===== src/rtl/mem_access_arbiter_pkg.sv =====
// Shared types for the memory access arbiter: downstream request fields and FSM states.
package mem_access_arbiter_pkg;

  typedef struct packed {
    logic [31:0] addr;
    logic [31:0] wdata;
    logic        wen;
    logic        ren;
  } mem_req_t;

  typedef enum logic [1:0] {
    StIdle,
    StIssue,
    StWaitR,
    StDone
  } state_e;

endpackage


===== src/rtl/mem_access_arbiter_if.sv =====
// Bundle of SIC-side request/grant signals and the downstream memory handshake.
interface mem_access_arbiter_if #(
  parameter int unsigned NUM_SICS = 4,
  parameter int unsigned ID_WIDTH = 6
);
  import mem_access_arbiter_pkg::*;

  typedef struct packed {
    logic                valid;
    logic [ID_WIDTH-1:0] id;
  } rpl_req_t;

  rpl_req_t [NUM_SICS-1:0] sic_rpl;
  mem_req_t [NUM_SICS-1:0] sic_req;
  logic [ID_WIDTH-1:0]     head_id;
  logic [NUM_SICS-1:0]     sic_grant;
  logic [31:0]             sic_rdata;

  logic                    mem_valid;
  logic [31:0]             mem_addr;
  logic [31:0]             mem_wdata;
  logic                    mem_we;
  logic                    mem_ready;
  logic                    mem_rvalid;
  logic [31:0]             mem_rdata;

  modport master (
    input  sic_rpl, sic_req, head_id, mem_ready, mem_rvalid, mem_rdata,
    output sic_grant, sic_rdata, mem_valid, mem_addr, mem_wdata, mem_we
  );

  modport slave (
    output sic_rpl, sic_req, head_id, mem_ready, mem_rvalid, mem_rdata,
    input  sic_grant, sic_rdata, mem_valid, mem_addr, mem_wdata, mem_we
  );

endinterface


===== src/rtl/mem_access_arbiter_age_select.sv =====
// Combinational oldest-first selector: minimum (id - head_id) modulo 2^ID_WIDTH, lowest index on ties.
module age_select #(
  parameter int unsigned NUM_SICS = 4,
  parameter int unsigned ID_WIDTH = 6,
  localparam int unsigned IdxW    = (NUM_SICS > 1) ? $clog2(NUM_SICS) : 1
) (
  input  logic [NUM_SICS-1:0]               valid_i,
  input  logic [NUM_SICS-1:0][ID_WIDTH-1:0] id_i,
  input  logic [ID_WIDTH-1:0]               head_id_i,
  output logic                              found_o,
  output logic [IdxW-1:0]                   idx_o
);

  logic [ID_WIDTH-1:0] age;
  logic [ID_WIDTH-1:0] best_age;

  always_comb begin
    found_o  = 1'b0;
    idx_o    = '0;
    age      = '0;
    best_age = '0;
    for (int i = 0; i < int'(NUM_SICS); i++) begin
      if (valid_i[i]) begin
        age = id_i[i] - head_id_i;
        // Strict compare keeps the lower index on equal age.
        if (!found_o || (age < best_age)) begin
          found_o  = 1'b1;
          best_age = age;
          idx_o    = IdxW'(i);
        end
      end
    end
  end

endmodule


===== src/rtl/mem_access_arbiter.sv =====
// Age-ordered arbiter serialising SIC memory accesses onto a single downstream port.
module mem_access_arbiter
  import mem_access_arbiter_pkg::*;
#(
  parameter int unsigned NUM_SICS = 4,
  parameter int unsigned ID_WIDTH = 6
) (
  input  logic                 clk,
  input  logic                 rst,
  mem_access_arbiter_if.master bus
);

  localparam int unsigned IdxW = (NUM_SICS > 1) ? $clog2(NUM_SICS) : 1;

  state_e              state_q, state_d;
  logic [IdxW-1:0]     win_idx_q, win_idx_d;
  logic [ID_WIDTH-1:0] win_id_q, win_id_d;
  logic [31:0]         addr_q, addr_d;
  logic [31:0]         wdata_q, wdata_d;
  logic                we_q, we_d;
  logic [31:0]         rdata_q, rdata_d;

  logic [NUM_SICS-1:0]               elig;
  logic [NUM_SICS-1:0][ID_WIDTH-1:0] ids;
  logic                              found;
  logic [IdxW-1:0]                   sel_idx;
  logic                              win_ok;
  logic                              mem_valid_c;
  logic [NUM_SICS-1:0]               grant_c;

  always_comb begin
    elig = '0;
    ids  = '0;
    for (int i = 0; i < int'(NUM_SICS); i++) begin
      elig[i] = bus.sic_rpl[i].valid & (bus.sic_req[i].wen ^ bus.sic_req[i].ren);
      ids[i]  = bus.sic_rpl[i].id;
    end
  end

  age_select #(
    .NUM_SICS(NUM_SICS),
    .ID_WIDTH(ID_WIDTH)
  ) u_age_select (
    .valid_i  (elig),
    .id_i     (ids),
    .head_id_i(bus.head_id),
    .found_o  (found),
    .idx_o    (sel_idx)
  );

  // Winner still presenting the same instruction it was latched with.
  assign win_ok = bus.sic_rpl[win_idx_q].valid && (bus.sic_rpl[win_idx_q].id == win_id_q);

  always_comb begin
    state_d     = state_q;
    win_idx_d   = win_idx_q;
    win_id_d    = win_id_q;
    addr_d      = addr_q;
    wdata_d     = wdata_q;
    we_d        = we_q;
    rdata_d     = rdata_q;
    mem_valid_c = 1'b0;
    grant_c     = '0;
    case (state_q)
      StIdle: begin
        if (found) begin
          win_idx_d = sel_idx;
          win_id_d  = ids[sel_idx];
          addr_d    = bus.sic_req[sel_idx].addr;
          wdata_d   = bus.sic_req[sel_idx].wdata;
          we_d      = bus.sic_req[sel_idx].wen;
          rdata_d   = '0;
          state_d   = StIssue;
        end
      end
      StIssue: begin
        if (!win_ok) begin
          state_d = StIdle;
        end else begin
          mem_valid_c = 1'b1;
          if (bus.mem_ready) begin
            state_d = we_q ? StDone : StWaitR;
          end
        end
      end
      StWaitR: begin
        if (bus.mem_rvalid) begin
          rdata_d = bus.mem_rdata;
          state_d = StDone;
        end
      end
      StDone: begin
        if (win_ok) begin
          grant_c[win_idx_q] = 1'b1;
        end
        state_d = StIdle;
      end
      default: state_d = StIdle;
    endcase
  end

  always_ff @(posedge clk) begin
    if (rst) begin
      state_q   <= StIdle;
      win_idx_q <= '0;
      win_id_q  <= '0;
      addr_q    <= '0;
      wdata_q   <= '0;
      we_q      <= 1'b0;
      rdata_q   <= '0;
    end else begin
      state_q   <= state_d;
      win_idx_q <= win_idx_d;
      win_id_q  <= win_id_d;
      addr_q    <= addr_d;
      wdata_q   <= wdata_d;
      we_q      <= we_d;
      rdata_q   <= rdata_d;
    end
  end

  assign bus.sic_grant = grant_c;
  assign bus.sic_rdata = (state_q == StDone) ? rdata_q : 32'd0;
  assign bus.mem_valid = mem_valid_c;
  assign bus.mem_addr  = addr_q;
  assign bus.mem_wdata = wdata_q;
  assign bus.mem_we    = mem_valid_c & we_q;

endmodule


===== src/flat_wrapper.sv =====
// flat-port wrapper written by rule: the top's interface ports become plain ports
module mem_access_arbiter_flat import mem_access_arbiter_pkg::*;
#(
  parameter int unsigned NUM_SICS = 4,
  parameter int unsigned ID_WIDTH = 6
)
  (clk, rst, bus_sic_rpl, bus_sic_req, bus_head_id, bus_mem_ready, bus_mem_rvalid, bus_mem_rdata, bus_sic_grant, bus_sic_rdata, bus_mem_valid, bus_mem_addr, bus_mem_wdata, bus_mem_we);
  mem_access_arbiter_if #(.NUM_SICS(NUM_SICS), .ID_WIDTH(ID_WIDTH)) bus_i ();
  input  logic clk;
  input  logic rst;
  input wire logic [$bits(bus_i.sic_rpl)-1:0] bus_sic_rpl;
  input wire logic [$bits(bus_i.sic_req)-1:0] bus_sic_req;
  input wire logic [$bits(bus_i.head_id)-1:0] bus_head_id;
  input wire logic [$bits(bus_i.mem_ready)-1:0] bus_mem_ready;
  input wire logic [$bits(bus_i.mem_rvalid)-1:0] bus_mem_rvalid;
  input wire logic [$bits(bus_i.mem_rdata)-1:0] bus_mem_rdata;
  output wire logic [$bits(bus_i.sic_grant)-1:0] bus_sic_grant;
  output wire logic [$bits(bus_i.sic_rdata)-1:0] bus_sic_rdata;
  output wire logic [$bits(bus_i.mem_valid)-1:0] bus_mem_valid;
  output wire logic [$bits(bus_i.mem_addr)-1:0] bus_mem_addr;
  output wire logic [$bits(bus_i.mem_wdata)-1:0] bus_mem_wdata;
  output wire logic [$bits(bus_i.mem_we)-1:0] bus_mem_we;
  assign bus_i.sic_rpl = bus_sic_rpl;
  assign bus_i.sic_req = bus_sic_req;
  assign bus_i.head_id = bus_head_id;
  assign bus_i.mem_ready = bus_mem_ready;
  assign bus_i.mem_rvalid = bus_mem_rvalid;
  assign bus_i.mem_rdata = bus_mem_rdata;
  assign bus_sic_grant = bus_i.sic_grant;
  assign bus_sic_rdata = bus_i.sic_rdata;
  assign bus_mem_valid = bus_i.mem_valid;
  assign bus_mem_addr = bus_i.mem_addr;
  assign bus_mem_wdata = bus_i.mem_wdata;
  assign bus_mem_we = bus_i.mem_we;
  mem_access_arbiter #(.NUM_SICS(NUM_SICS), .ID_WIDTH(ID_WIDTH)) u_core (.clk(clk), .rst(rst), .bus(bus_i));
endmodule

===== config.mk =====
export PLATFORM = asap7
export DESIGN_NAME = mem_access_arbiter_flat
export DESIGN_NICKNAME = d
export VERILOG_FILES = /design/src/rtl/mem_access_arbiter_pkg.sv /design/src/rtl/mem_access_arbiter_if.sv /design/src/rtl/mem_access_arbiter_age_select.sv /design/src/rtl/mem_access_arbiter.sv /design/src/flat_wrapper.sv
export SDC_FILE = /design/constraint.sdc
export NUM_CORES = 1
export LEC_CHECK = 0
export ABC_AREA = 1
export BUFFER_PORTS_ARGS = -buffer_cell BUFx4_ASAP7_75t_R
export CAP_MARGIN = 40
export CORE_AREA = 1 1 21.2 21.4
export CORNER = BC
export DETAILED_ROUTE_END_ITERATION = 12
export DIE_AREA = 0 0 22.2 22.4
export GPL_TIMING_DRIVEN = 0
export PLACE_DENSITY = 0.75
export SLEW_MARGIN = 10
export SYNTH_ARGS = -nofsm -noshare
export SYNTH_HDL_FRONTEND = slang
export SYNTH_SLANG_ARGS = --single-unit

===== constraint.sdc =====
# times in ps, capacitances in fF
create_clock -name clk -period 1260 [get_ports clk]
set_clock_uncertainty 10 [all_clocks]
set_input_delay 126 -clock clk [delete_from_list [all_inputs] [get_ports clk]]
set_output_delay 126 -clock clk [all_outputs]
set_load 2 [all_outputs]

==> reports/metrics.cfg, run 1 <==
[pwr]
power.leakage_nw=136
power.density_cell_area_mw_per_mm2=2990
vdd_ir_drop_max_mv=1.12

[setup_path]
worst-r2r-cell-count=10
worst-endpoint-required_ps=1291
crit_path_top_delay_cell=FAx1_ASAP7_75t_R
critical_path.reg2reg.endpoint=u_core.state_q[1]$_SDFFE_PP0P_
slowest_delay_ps=61
rrSetupSlack_ps=950
timing_worst_setup_path_type=in -> reg
cp-end-kind=flop
worst_path_most_repeated_cell=AOI21x1_ASAP7_75t_R
critical_path_data_arrival_time_ps=739
critical_path.reg2reg.startpoint=u_core.win_idx_q[1]$_SDFFE_PP0P_
critPathLaunchType=input pin
timing.critical_path.fanout_max=10

[run_status]
status=completed

[global_route]
first_global_vias=13700
grt_remaining_overflow=0
global_route_wire_length_before_repair_um=7450
global_route.usage.total=0.121
grt_start_max_net_pins=22

[synthesis]
synthCells=1525
combinational_family_with_the_most_area_after_synthesis=simple AND/OR/NAND/NOR gates
post_synth.cell_area_avg_um2=0.108
synthSimpleGateAreaFrac=0.368
post_synth_xor_area_fraction=0.0264
ys_ff_latch=107
synth-adder-area-share=0.0137
share_of_the_synthesized_area_in_compound_gates_ao_oa_aoi_oai=0.277
ys_types=34
syn-num-nets=1870
netlist_area_um2=164
synth.yosys.seq_area_share=0.190
synth_warn=1

[routing]
drtAntennaViolNets=0
drt_drc_violations_left=0
via_density_per_instance=6.62
drtPass1Iterations=4
dr_wl_m4_um=728
dr_wl_m3_um=2240
drtIter0Drc=198
totalWireLength_um=5010
detail_route.wl_per_cell_um=2.36
vias=14100
drt-m2-wl_um=1740

[timing]
final_hold_violating_endpoints=0
timing_max_transition_violations_final=0
timing.final.crit_period_ps=707
relSlewSlack=0.649
least_margin_pin_slew_ps=112
setup_repair_after_global_routing_missed_its_margin=no
fmax_mhz=1410
final_min_period_over_clock_period=0.561
final.setup.tns_ps=0
finalSetupViolCount=0

[cts]
cts_buffers=9
cts_tree=done
clock-root-buffer=BUFx4_ASAP7_75t_R
cts_hold_repair.buffers=0
post_cts.resized_instances=0
clock_tree.htree_level_count=3
clock-sinks=107
clk_transition_reported_paths_ps=27
max-clock-path-buffers=2
insertion_delay_ps=55
post_cts.repair.setup_buffers=0

[placement]
placement.io_buffers=434
dpl_cell_area_um2=213
gp_congestion=0.582
dp_hpwl_um=4190

[floorplanning]
die-area_um2=497
io-pin-count=436
placementRows=75
die_w_um=22.2
design.core.area_um2=408
floorplan.initialDensity=0.403
die-height_um=22.4

[hold_path]
timing.hold.worst.start=u_core.bus.mem_wdata[30]$_SDFFE_PP0P_
min_delay_worst_endpoint=u_core.bus.mem_wdata[30]$_SDFFE_PP0P_
min_path_cells=2
hold_path.class=reg -> reg

[layout]
flow.area_growth_from_synthesis_pct=31.3
insertedDiodeCount=0
fill_cells=2227
seqCellArea_um2=31.2
num-nets-final=2315
final_layout_size_suffix_gt1_frac=0.324
multi_input_area_um2=113
final_design_instance_area_without_fill_um2=216

[job]
cap_violations=0

-- power breakdown --
part / switching (mW) / internal, mW / total [mW]
clock network: 0.0576 / 0.0344 / 0.0920
registers: 0.0114 / 0.155 / 0.167
logic: 0.225 / 0.160 / 0.386
-- state kept, by name, indices dropped and copies added, names as in the netlist --
register	cells
u_core.state_q	2
u_core.win_idx_q	2
u_core.we_q	1
u_core.win_id_q	6
u_core.rdata_q	32
u_core.bus.mem_addr	32
u_core.bus.mem_wdata	32
-- Yosys cell counts, drive strengths merged --
master	n	area [um2]
AO21	73	6.39
NOR2	150	13.4
AOI221	1	0.204
AO221	6	0.875
OR4	3	0.306
AOI21	155	18.1
AO22	39	5.12
DFFHQN	107	31.2
OA21	3	0.306
NOR3	8	1.28
XOR2	13	2.10
AND2	43	3.76
OA211	1	0.117
BUF	92	7.90
XNOR2	14	2.25
OAI22	3	0.437
AOI211	1	0.175
NAND2	301	26.7
INV	284	12.6
OAI21	116	13.5
AOI22	2	0.292
AND3	7	0.612
FA	11	2.25
OR2	4	0.350
NAND3	88	14.1
-- area by class of cell --
class,count,share of cell area
Tap cell,150,0.0203
Timing Repair Buffer,434,0.205
Clock inverter,6,0.00655
Sequential cell,107,0.145
Clock buffer,10,0.00628
Multi-Input combinational cell,1042,0.522
Buffer,92,0.0366
Inverter,284,0.0584
-- worst max-delay path: cells and delay by family --
kind / cells / cell delay, ps
and+or+nand+nor: 10 / 142
AOI/OAI and AO/OA: 10 / 145
adders and majority gates: 2 / 85
buffers and inverters: 11 / 225
-- per-layer routing --
layer	vias up	GRT usage
M4	230	0.0646
M6	0	0
M2	7271	0.253
M3	928	0.234
M5	2	0.0423
M1	5639	-
M7	-	0
-- through the flow --
stage                     setup WS, ps  power, mW   util  cells  hold WS [ps]
after floorplan                    588      0.455      -   1525          34.1
after global placement             504      0.555  0.522   2109          35.1
final                              553      0.644  0.529   2125          36.0
after detailed placement           504      0.558  0.522   2109          35.1
after CTS                          562      0.647  0.529   2125          36.2
after global routing               530      0.667  0.529   2125          37.2
-- cells by family (layout without fill, tap and decap cells) --
| family | count (synthesis) | in the layout |
|---|---|---|
| flip-flops | 107 | 107 |
| XOR/XNOR | 27 | 27 |
| AND/OR/NAND/NOR | 604 | 604 |
| buffers and inverters | 376 | 826 |
| AO/OA/AOI/OAI | 400 | 400 |
| adder cells (fa/ha/maj) | 11 | 11 |
-- layout by cell type (no fill, tap or decap), types with 8 or more instances in the layout --
| master | Yosys | layout |
|---|---|---|
| AO22x1_ASAP7_75t_R | 39 | 39 |
| FAx1_ASAP7_75t_R | 11 | 11 |
| NOR3x1_ASAP7_75t_R | 8 | 8 |
| AO21x1_ASAP7_75t_R | 73 | 73 |
| NAND3x1_ASAP7_75t_R | 88 | 88 |
| XNOR2x2_ASAP7_75t_R | 14 | 14 |
| BUFx3_ASAP7_75t_R | 22 | 22 |
| BUFx4f_ASAP7_75t_R | 10 | 10 |
| BUFx2_ASAP7_75t_R | 54 | 54 |
| NAND2x1_ASAP7_75t_R | 295 | 295 |
| INVx1_ASAP7_75t_R | 275 | 275 |
| OAI21x1_ASAP7_75t_R | 116 | 116 |
| AOI21x1_ASAP7_75t_R | 155 | 155 |
| XOR2x2_ASAP7_75t_R | 12 | 12 |
| BUFx4_ASAP7_75t_R | 0 | 443 |
| AND2x2_ASAP7_75t_R | 43 | 43 |
| DFFHQNx1_ASAP7_75t_R | 107 | 107 |
| NOR2x1_ASAP7_75t_R | 145 | 145 |
-- worst max-delay path by stage --
stage | from | end | slack (ps) | cells after the start
detailed placement | bus_head_id[1] | u_core.bus.mem_wdata[22]$_SDFFE_PP0P_ | 504 | 32
global route | bus_head_id[1] | u_core.bus.mem_wdata[19]$_SDFFE_PP0P_ | 530 | 33
finish | bus_head_id[1] | u_core.bus.mem_wdata[19]$_SDFFE_PP0P_ | 553 | 33
CTS | bus_head_id[1] | u_core.bus.mem_wdata[19]$_SDFFE_PP0P_ | 562 | 33
global placement | bus_head_id[1] | u_core.bus.mem_wdata[0]$_SDFFE_PP0P_ | 504 | 32
floorplan | bus_head_id[1] | u_core.bus.mem_addr[10]$_SDFFE_PP0P_ | 588 | 31
No activity file was read; power rests on OpenSTA's default activity.
==> run 2: changes to the inputs <==
--- a/config.mk
+++ b/config.mk
@@ -13,7 +13,7 @@
 export DETAILED_ROUTE_END_ITERATION = 12
 export DIE_AREA = 0 0 22.2 22.4
 export GPL_TIMING_DRIVEN = 0
-export PLACE_DENSITY = 0.75
+export PLACE_DENSITY = 0.78
 export SLEW_MARGIN = 10
 export SYNTH_ARGS = -nofsm -noshare
 export SYNTH_HDL_FRONTEND = slang
==> constraint.sdc (replaced) <==
# times in ps, capacitances in fF
create_clock -name clk -period 640 [get_ports clk]
set_clock_uncertainty 10 [all_clocks]
set_input_delay 64 -clock clk [delete_from_list [all_inputs] [get_ports clk]]
set_output_delay 64 -clock clk [all_outputs]
set_load 2 [all_outputs]
==> run 2 against run 1 <==
Core utilization is essentially flat; final cell count is essentially flat; register-to-register slack lost 620 ps; critical path type unchanged; design area is essentially flat.
==> reports/metrics.cfg, run 2 (same netlist as run 1, synthesis figures left out) <==
[pwr]
cell_internal_pwr_mw=0.672  ; was 0.350 mW
switching_share=0.464  ; was 0.457
power.density_cell_area_mw_per_mm2=5800  ; was 2990 mW/mm2
clkPwrFrac=0.130  ; was 0.143
power.net_switching_mw=0.581  ; was 0.294 mW
power_frac_seq=0.262  ; was 0.259
pwr-share-comb=0.608  ; was 0.598
power.leakage_nw=135  ; was 136 nW
vdd_ir_drop_max_mv=1.70  ; was 1.12 mV

[routing]
drt_drc_violations_left=0  ; unchanged
detail_route.wl_per_cell_um=2.34  ; was 2.36 um
via_density_per_instance=6.62  ; about the same
drtPass1Iterations=4  ; unchanged
totalWireLength_um=4970  ; was 5010 um
vias=14100  ; about the same
drtAntennaViolNets=0  ; unchanged
drtIter0Drc=186  ; was 198

[timing]
fmax_mhz=1600
fin_worst_hold_slack_ps=21.0  ; was 36.0 ps
final_hold_violating_endpoints=0  ; unchanged
timing.final.crit_period_ps=623
finalSetupViolCount=0  ; unchanged
final_min_period_over_clock_period=0.974
relSlewSlack=0.641  ; was 0.649
timing_max_transition_violations_final=0  ; unchanged
least_margin_pin_slew_ps=115  ; was 112 ps

[floorplanning]
floorplan.initialDensity=0.403  ; unchanged
die-height_um=22.4  ; unchanged
io-pin-count=436  ; unchanged
design.core.area_um2=408  ; unchanged
die_w_um=22.2  ; unchanged
die-area_um2=497  ; unchanged
placementRows=75  ; unchanged

[setup_path]
timing_worst_setup_path_type=in -> reg  ; unchanged
worst-endpoint-required_ps=671  ; was 1291 ps
critPathLaunchType=input pin  ; unchanged
crit_path_top_delay_cell=BUFx2_ASAP7_75t_R  ; was FAx1_ASAP7_75t_R
worst-r2r-cell-count=10  ; unchanged
worst_path_most_repeated_cell=AOI21x1_ASAP7_75t_R  ; unchanged
timing.critical_path.fanout_max=10  ; unchanged
critical_path_data_arrival_time_ps=655  ; was 739 ps
cp-end-kind=flop  ; unchanged
slowest_delay_ps=37  ; was 61 ps

[layout]
multi_input_area_um2=113  ; unchanged
layout.cells.most_common=BUFx4_ASAP7_75t_R  ; unchanged
layout_common_cells=BUFx4_ASAP7_75t_R (443), NAND2x1_ASAP7_75t_R (295), INVx1_ASAP7_75t_R (275), AOI21x1_ASAP7_75t_R (155), NOR2x1_ASAP7_75t_R (145)  ; unchanged
seqCellArea_um2=31.2  ; unchanged
flow.area_growth_from_synthesis_pct=31.3  ; about the same
final_layout_size_suffix_gt1_frac=0.324  ; about the same
num-nets-final=2317  ; was 2,315
fill_cells=2150  ; was 2,227
finalNonFillerCells=2127  ; was 2,125
insertedDiodeCount=0  ; unchanged

[cts]
cts_tree=done  ; unchanged
clk_transition_reported_paths_ps=29  ; was 27 ps
cts_hold_repair.buffers=0  ; unchanged
insertion_delay_ps=56  ; was 55 ps
clock-sinks=107  ; unchanged
clock_tree.htree_level_count=3  ; unchanged
cts_buffers=9  ; unchanged
max-clock-path-buffers=2  ; unchanged
clock-root-buffer=BUFx4_ASAP7_75t_R  ; unchanged

[placement]
gp_congestion=0.575  ; was 0.582
post-place-cells=2109  ; unchanged
dp_hpwl_um=4200  ; was 4190 um
placement.io_buffers=434  ; unchanged

[job]
cap_violations=0  ; unchanged

[global_route]
global_route_wire_length_before_repair_um=7430  ; was 7450 um
gr-usage-m4=0.0656  ; was 0.0646
gr-max-usage-layer=M2  ; unchanged
gr-usage-m3=0.239  ; was 0.234
grt_start_max_net_pins=23  ; was 22
grt_remaining_overflow=0  ; unchanged
first_global_vias=13900  ; was 13,700
global_route.usage.total=0.119  ; was 0.121
globalRoutem2Util=0.245  ; was 0.253

[hold_path]
hold_path.class=in -> reg  ; was reg -> reg
min_path_cells=3  ; was 2

[run_status]
status=completed  ; unchanged

-- run 2: power groups by stage --
| stage | sequential (mW) | combinational (mW) | clock, mW |
|---|---|---|---|
| 6_report | 0.328 | 0.762 | 0.163 |
| 5_1_grt | 0.330 | 0.794 | 0.171 |
| 4_1_cts | 0.328 | 0.763 | 0.164 |
| 3_5_place_dp | 0.339 | 0.761 | 0 |
| 3_3_place_gp | 0.338 | 0.755 | 0 |
| 2_1_floorplan | 0.336 | 0.560 | 0 |
-- run 2: final timing paths --
kind	from	slack, ps	endpoint
min reg2reg	u_core.bus.mem_wdata[3]$_SDFFE_PP0P_	36	u_core.bus.mem_wdata[3]$_SDFFE_PP0P_
max	bus_head_id[1]	17	u_core.bus.mem_wdata[24]$_SDFFE_PP0P_
max reg2reg	u_core.win_idx_q[1]$_SDFFE_PP0P_	331	u_core.state_q[1]$_SDFFE_PP0P_
min	bus_sic_rpl[3]	21	u_core.win_id_q[3]$_SDFFE_PP0P_
-- run 2: what timing repair did --
item | 4_1_cts | 5_1_grt
setup buffers | 0 | 2
resized for setup | 0 | 0
endpoints found under the setup margin | 0 | 73
endpoints found under the hold margin | 0 | 0
-- run 2: layout make-up --
cell class / count / area share
repair buffers: 436 / 0.206
clock inverters: 7 / 0.00804
well taps: 150 / 0.0203
clock buffers: 9 / 0.00426
inverters: 284 / 0.0584
flip-flops and latches: 107 / 0.145
multi-input cells: 1042 / 0.522
plain buffers: 92 / 0.0366
-- run 2: stage by stage --
step	setup WS [ps]	area, um2	total power, mW	utilization	TNS, ps
after floorplan	30.1	164	0.895	-	0
after global placement	-55.8	213	1.09	0.522	-3629
after detailed placement	-58.3	213	1.10	0.522	-3732
after CTS	0.619	216	1.26	0.529	0
after global routing	-4.15	216	1.30	0.529	-41.3
final	16.7	216	1.25	0.529	0
-- run 2: critical path: cells and delay by family --
family,cells,cell delay (ps)
compound gates,10,143
simple gates,10,138
fa+ha+maj,2,57
buf+inv,12,237
-- run 2: layer usage --
layer  up-vias  wire length [um]  part of all wire
M2        7295              1710              0.34
M6           0                 0                 0
M3         933              2310              0.46
M7           -                 0                 0
M1        5641                 -                 -
M5           0               241             0.048
M4         218               714              0.14
==> run 3: changes to the inputs <==
--- a/config.mk
+++ b/config.mk
@@ -8,10 +8,10 @@
 export ABC_AREA = 1
 export BUFFER_PORTS_ARGS = -buffer_cell BUFx4_ASAP7_75t_R
 export CAP_MARGIN = 40
-export CORE_AREA = 1 1 21.2 21.4
+export CORE_AREA = 1 1 29.5 15.5
 export CORNER = BC
 export DETAILED_ROUTE_END_ITERATION = 12
-export DIE_AREA = 0 0 22.2 22.4
+export DIE_AREA = 0 0 30.5 16.5
 export GPL_TIMING_DRIVEN = 0
 export PLACE_DENSITY = 0.78
 export SLEW_MARGIN = 10
==> run 3 against run 2 <==
Register-to-register slack improved by 7 ps; sequential power barely moved; sequential cell count did not move; clock-buffer cell count is 3 higher; clock power up 47%; first-iteration DRC count increased by 5.9%; critical endpoint unchanged.
==> reports/metrics.cfg, run 3 (same netlist as run 1, synthesis figures left out) <==
[layout]
final_layout_size_suffix_gt1_frac=0.331  ; was 0.324
flow.area_growth_from_synthesis_pct=32.8  ; was 31.3%
num-nets-final=2336  ; was 2,317
layout_common_cells=BUFx4_ASAP7_75t_R (434), NAND2x1_ASAP7_75t_R (295), INVx1_ASAP7_75t_R (275), AOI21x1_ASAP7_75t_R (155), NOR2x1_ASAP7_75t_R (145)  ; was BUFx4_ASAP7_75t_R (443), NAND2x1_ASAP7_75t_R (295), INVx1_ASAP7_75t_R (275), AOI21x1_ASAP7_75t_R (155), NOR2x1_ASAP7_75t_R (145)
layout.cells.most_common=BUFx4_ASAP7_75t_R  ; unchanged
insertedDiodeCount=0  ; unchanged
layout.core_utilization=0.536  ; was 0.529
finalNonFillerCells=2129  ; was 2,127

[routing]
drtIter0Drc=197  ; was 186
drt_drc_violations_left=0  ; unchanged
vias=14800  ; was 14,100
detail_route.wl_per_cell_um=2.53  ; was 2.34 um
drtAntennaViolNets=0  ; unchanged
totalWireLength_um=5380  ; was 4970 um
drtPass1Iterations=4  ; unchanged
via_density_per_instance=6.94  ; was 6.62

[pwr]
switching_share=0.434  ; was 0.464
power.net_switching_mw=0.586  ; was 0.581 mW
power.density_cell_area_mw_per_mm2=6180  ; was 5800 mW/mm2
pwr-share-comb=0.578  ; was 0.608
power.leakage_nw=139  ; was 135 nW
vdd_ir_drop_max_mv=2.56  ; was 1.70 mV
totalPowerFinal_mw=1.35  ; was 1.25 mW
clkPwrFrac=0.178  ; was 0.130
power_frac_seq=0.244  ; was 0.262
cell_internal_pwr_mw=0.763  ; was 0.672 mW

[global_route]
grt_start_max_net_pins=20  ; was 23
grt_remaining_overflow=0  ; unchanged
global_route.usage.total=0.126  ; was 0.119
first_global_vias=14300  ; was 13,900
global_route_wire_length_before_repair_um=7760  ; was 7430 um

[setup_path]
timing.critical_path.fanout_max=10  ; unchanged
setup.worst_path.start=bus_head_id[1]  ; unchanged
timing_worst_setup_path_type=in -> reg  ; unchanged
critical_path_data_arrival_time_ps=647  ; was 655 ps
critPathLaunchType=input pin  ; unchanged
rrSetupSlack_ps=338  ; was 331 ps
worst-r2r-cell-count=10  ; unchanged
critical_path.reg2reg.startpoint=u_core.win_idx_q[1]$_SDFFE_PP0P_  ; unchanged
cp-endpoint=u_core.bus.mem_wdata[24]$_SDFFE_PP0P_  ; unchanged
critical_path.reg2reg.endpoint=u_core.state_q[1]$_SDFFE_PP0P_  ; unchanged
crit_path_top_delay_cell=XNOR2x2_ASAP7_75t_R  ; was BUFx2_ASAP7_75t_R
cp-end-kind=flop  ; unchanged
worst-endpoint-required_ps=664  ; was 671 ps
worst_path_most_repeated_cell=AOI21x1_ASAP7_75t_R  ; unchanged
slowest_delay_ps=35  ; was 37 ps

[hold_path]
min_path_cells=3  ; unchanged
hold_path.class=in -> reg  ; unchanged

[cts]
cts_buffers=9  ; unchanged
clk_transition_reported_paths_ps=18  ; was 29 ps
max-clock-path-buffers=2  ; unchanged
clock_tree.htree_level_count=3  ; unchanged
cts_tree=done  ; unchanged
insertion_delay_ps=46  ; was 56 ps
clock-root-buffer=BUFx8_ASAP7_75t_R  ; was BUFx4_ASAP7_75t_R
clock-sinks=107  ; unchanged

[timing]
final_min_period_over_clock_period=0.973  ; was 0.974
least_margin_pin_slew_ps=149  ; was 115 ps
timing_max_transition_violations_final=0  ; unchanged
timing.final.crit_period_ps=623  ; about the same
setup_repair_after_global_routing_missed_its_margin=no
finalSetupViolCount=0  ; unchanged
fmax_mhz=1610  ; was 1600 MHz
final_hold_violating_endpoints=0  ; unchanged
relSlewSlack=0.535  ; was 0.641

[placement]
gp_congestion=0.639  ; was 0.575
dp_hpwl_um=4560  ; was 4200 um
placement.io_buffers=434  ; unchanged
post-place-cells=2092  ; was 2,109

[floorplanning]
die_w_um=30.5  ; was 22.2 um
design.core.area_um2=407  ; was 408 um2
die-height_um=16.5  ; was 22.4 um
placementRows=53  ; was 75
floorplan.initialDensity=0.404  ; was 0.403
die-area_um2=503  ; was 497 um2
io-pin-count=436  ; unchanged

[run_status]
status=completed  ; unchanged

[job]
cap_violations=0  ; unchanged

==> run 3: cell type report <==
type                    instances  area, um2
flip-flops and latches        107       31.2
inverters                     284       12.6
fillers                      2104        189
clock buffers                  12       2.89
well taps                     133       3.88
plain buffers                  92       7.92
clock inverters                 4      0.889
multi-input cells            1042        113
repair buffers                455       46.2
==> run 3: critical path: cells and delay by family <==
kind	cells	cell delay, ps
buf+inv	11	201
fa+ha+maj	2	42
simple gates	9	128
xor+xnor	1	35
compound gates	11	157
==> run 3: worst min path at each step <==
| stage | from | to |
|---|---|---|
| floorplan | u_core.bus.mem_addr[0]$_SDFFE_PP0P_ | u_core.bus.mem_addr[0]$_SDFFE_PP0P_ |
| global placement | u_core.bus.mem_addr[5]$_SDFFE_PP0P_ | u_core.bus.mem_addr[5]$_SDFFE_PP0P_ |
| detailed placement | u_core.bus.mem_addr[14]$_SDFFE_PP0P_ | u_core.bus.mem_addr[14]$_SDFFE_PP0P_ |
| CTS | bus_sic_rpl[3] | u_core.win_id_q[3]$_SDFFE_PP0P_ |
| global route | bus_sic_rpl[3] | u_core.win_id_q[3]$_SDFFE_PP0P_ |
| finish | bus_sic_rpl[3] | u_core.win_id_q[3]$_SDFFE_PP0P_ |
==> run 3: metal layers <==
metal / routed length (um) / global-route usage / vias to the layer above
M7: 0 / 0 / -
M6: 1 / 0 / 0
M5: 425 / 0.0480 / 6
M4: 763 / 0.0643 / 356
M3: 2230 / 0.228 / 1109
M2: 1960 / 0.282 / 7621
M1: - / - / 5680
==> run 3: stage by stage <==
step / setup TNS [ps] / area [um2] / hold WS (ps) / setup slack (ps)
after global placement: -3717 / 213 / 34.9 / -55.5
after floorplan: 0 / 164 / 34.1 / 30.1
final: 0 / 218 / 30.6 / 17.0
after CTS: 0 / 216 / 29.4 / 7.77
after detailed placement: -4502 / 213 / 35.3 / -66.1
after global routing: 0 / 218 / 28.5 / 0.817
==> run 3: timing repair <==
item,CTS,global route
endpoints found under the setup margin,71,71
gates cloned,0,1
setup buffers,1,19
resized for setup,0,2
hold buffers,0,0
pin swaps,1,8
==> run 3: power groups by stage <==
stage	combinational (mW)	sequential, mW	clock [mW]
after floorplan	0.560	0.336	0
after global placement	0.756	0.338	0
after detailed placement	0.765	0.338	0
after CTS	0.768	0.329	0.242
after global routing	0.808	0.331	0.248
final	0.779	0.329	0.240
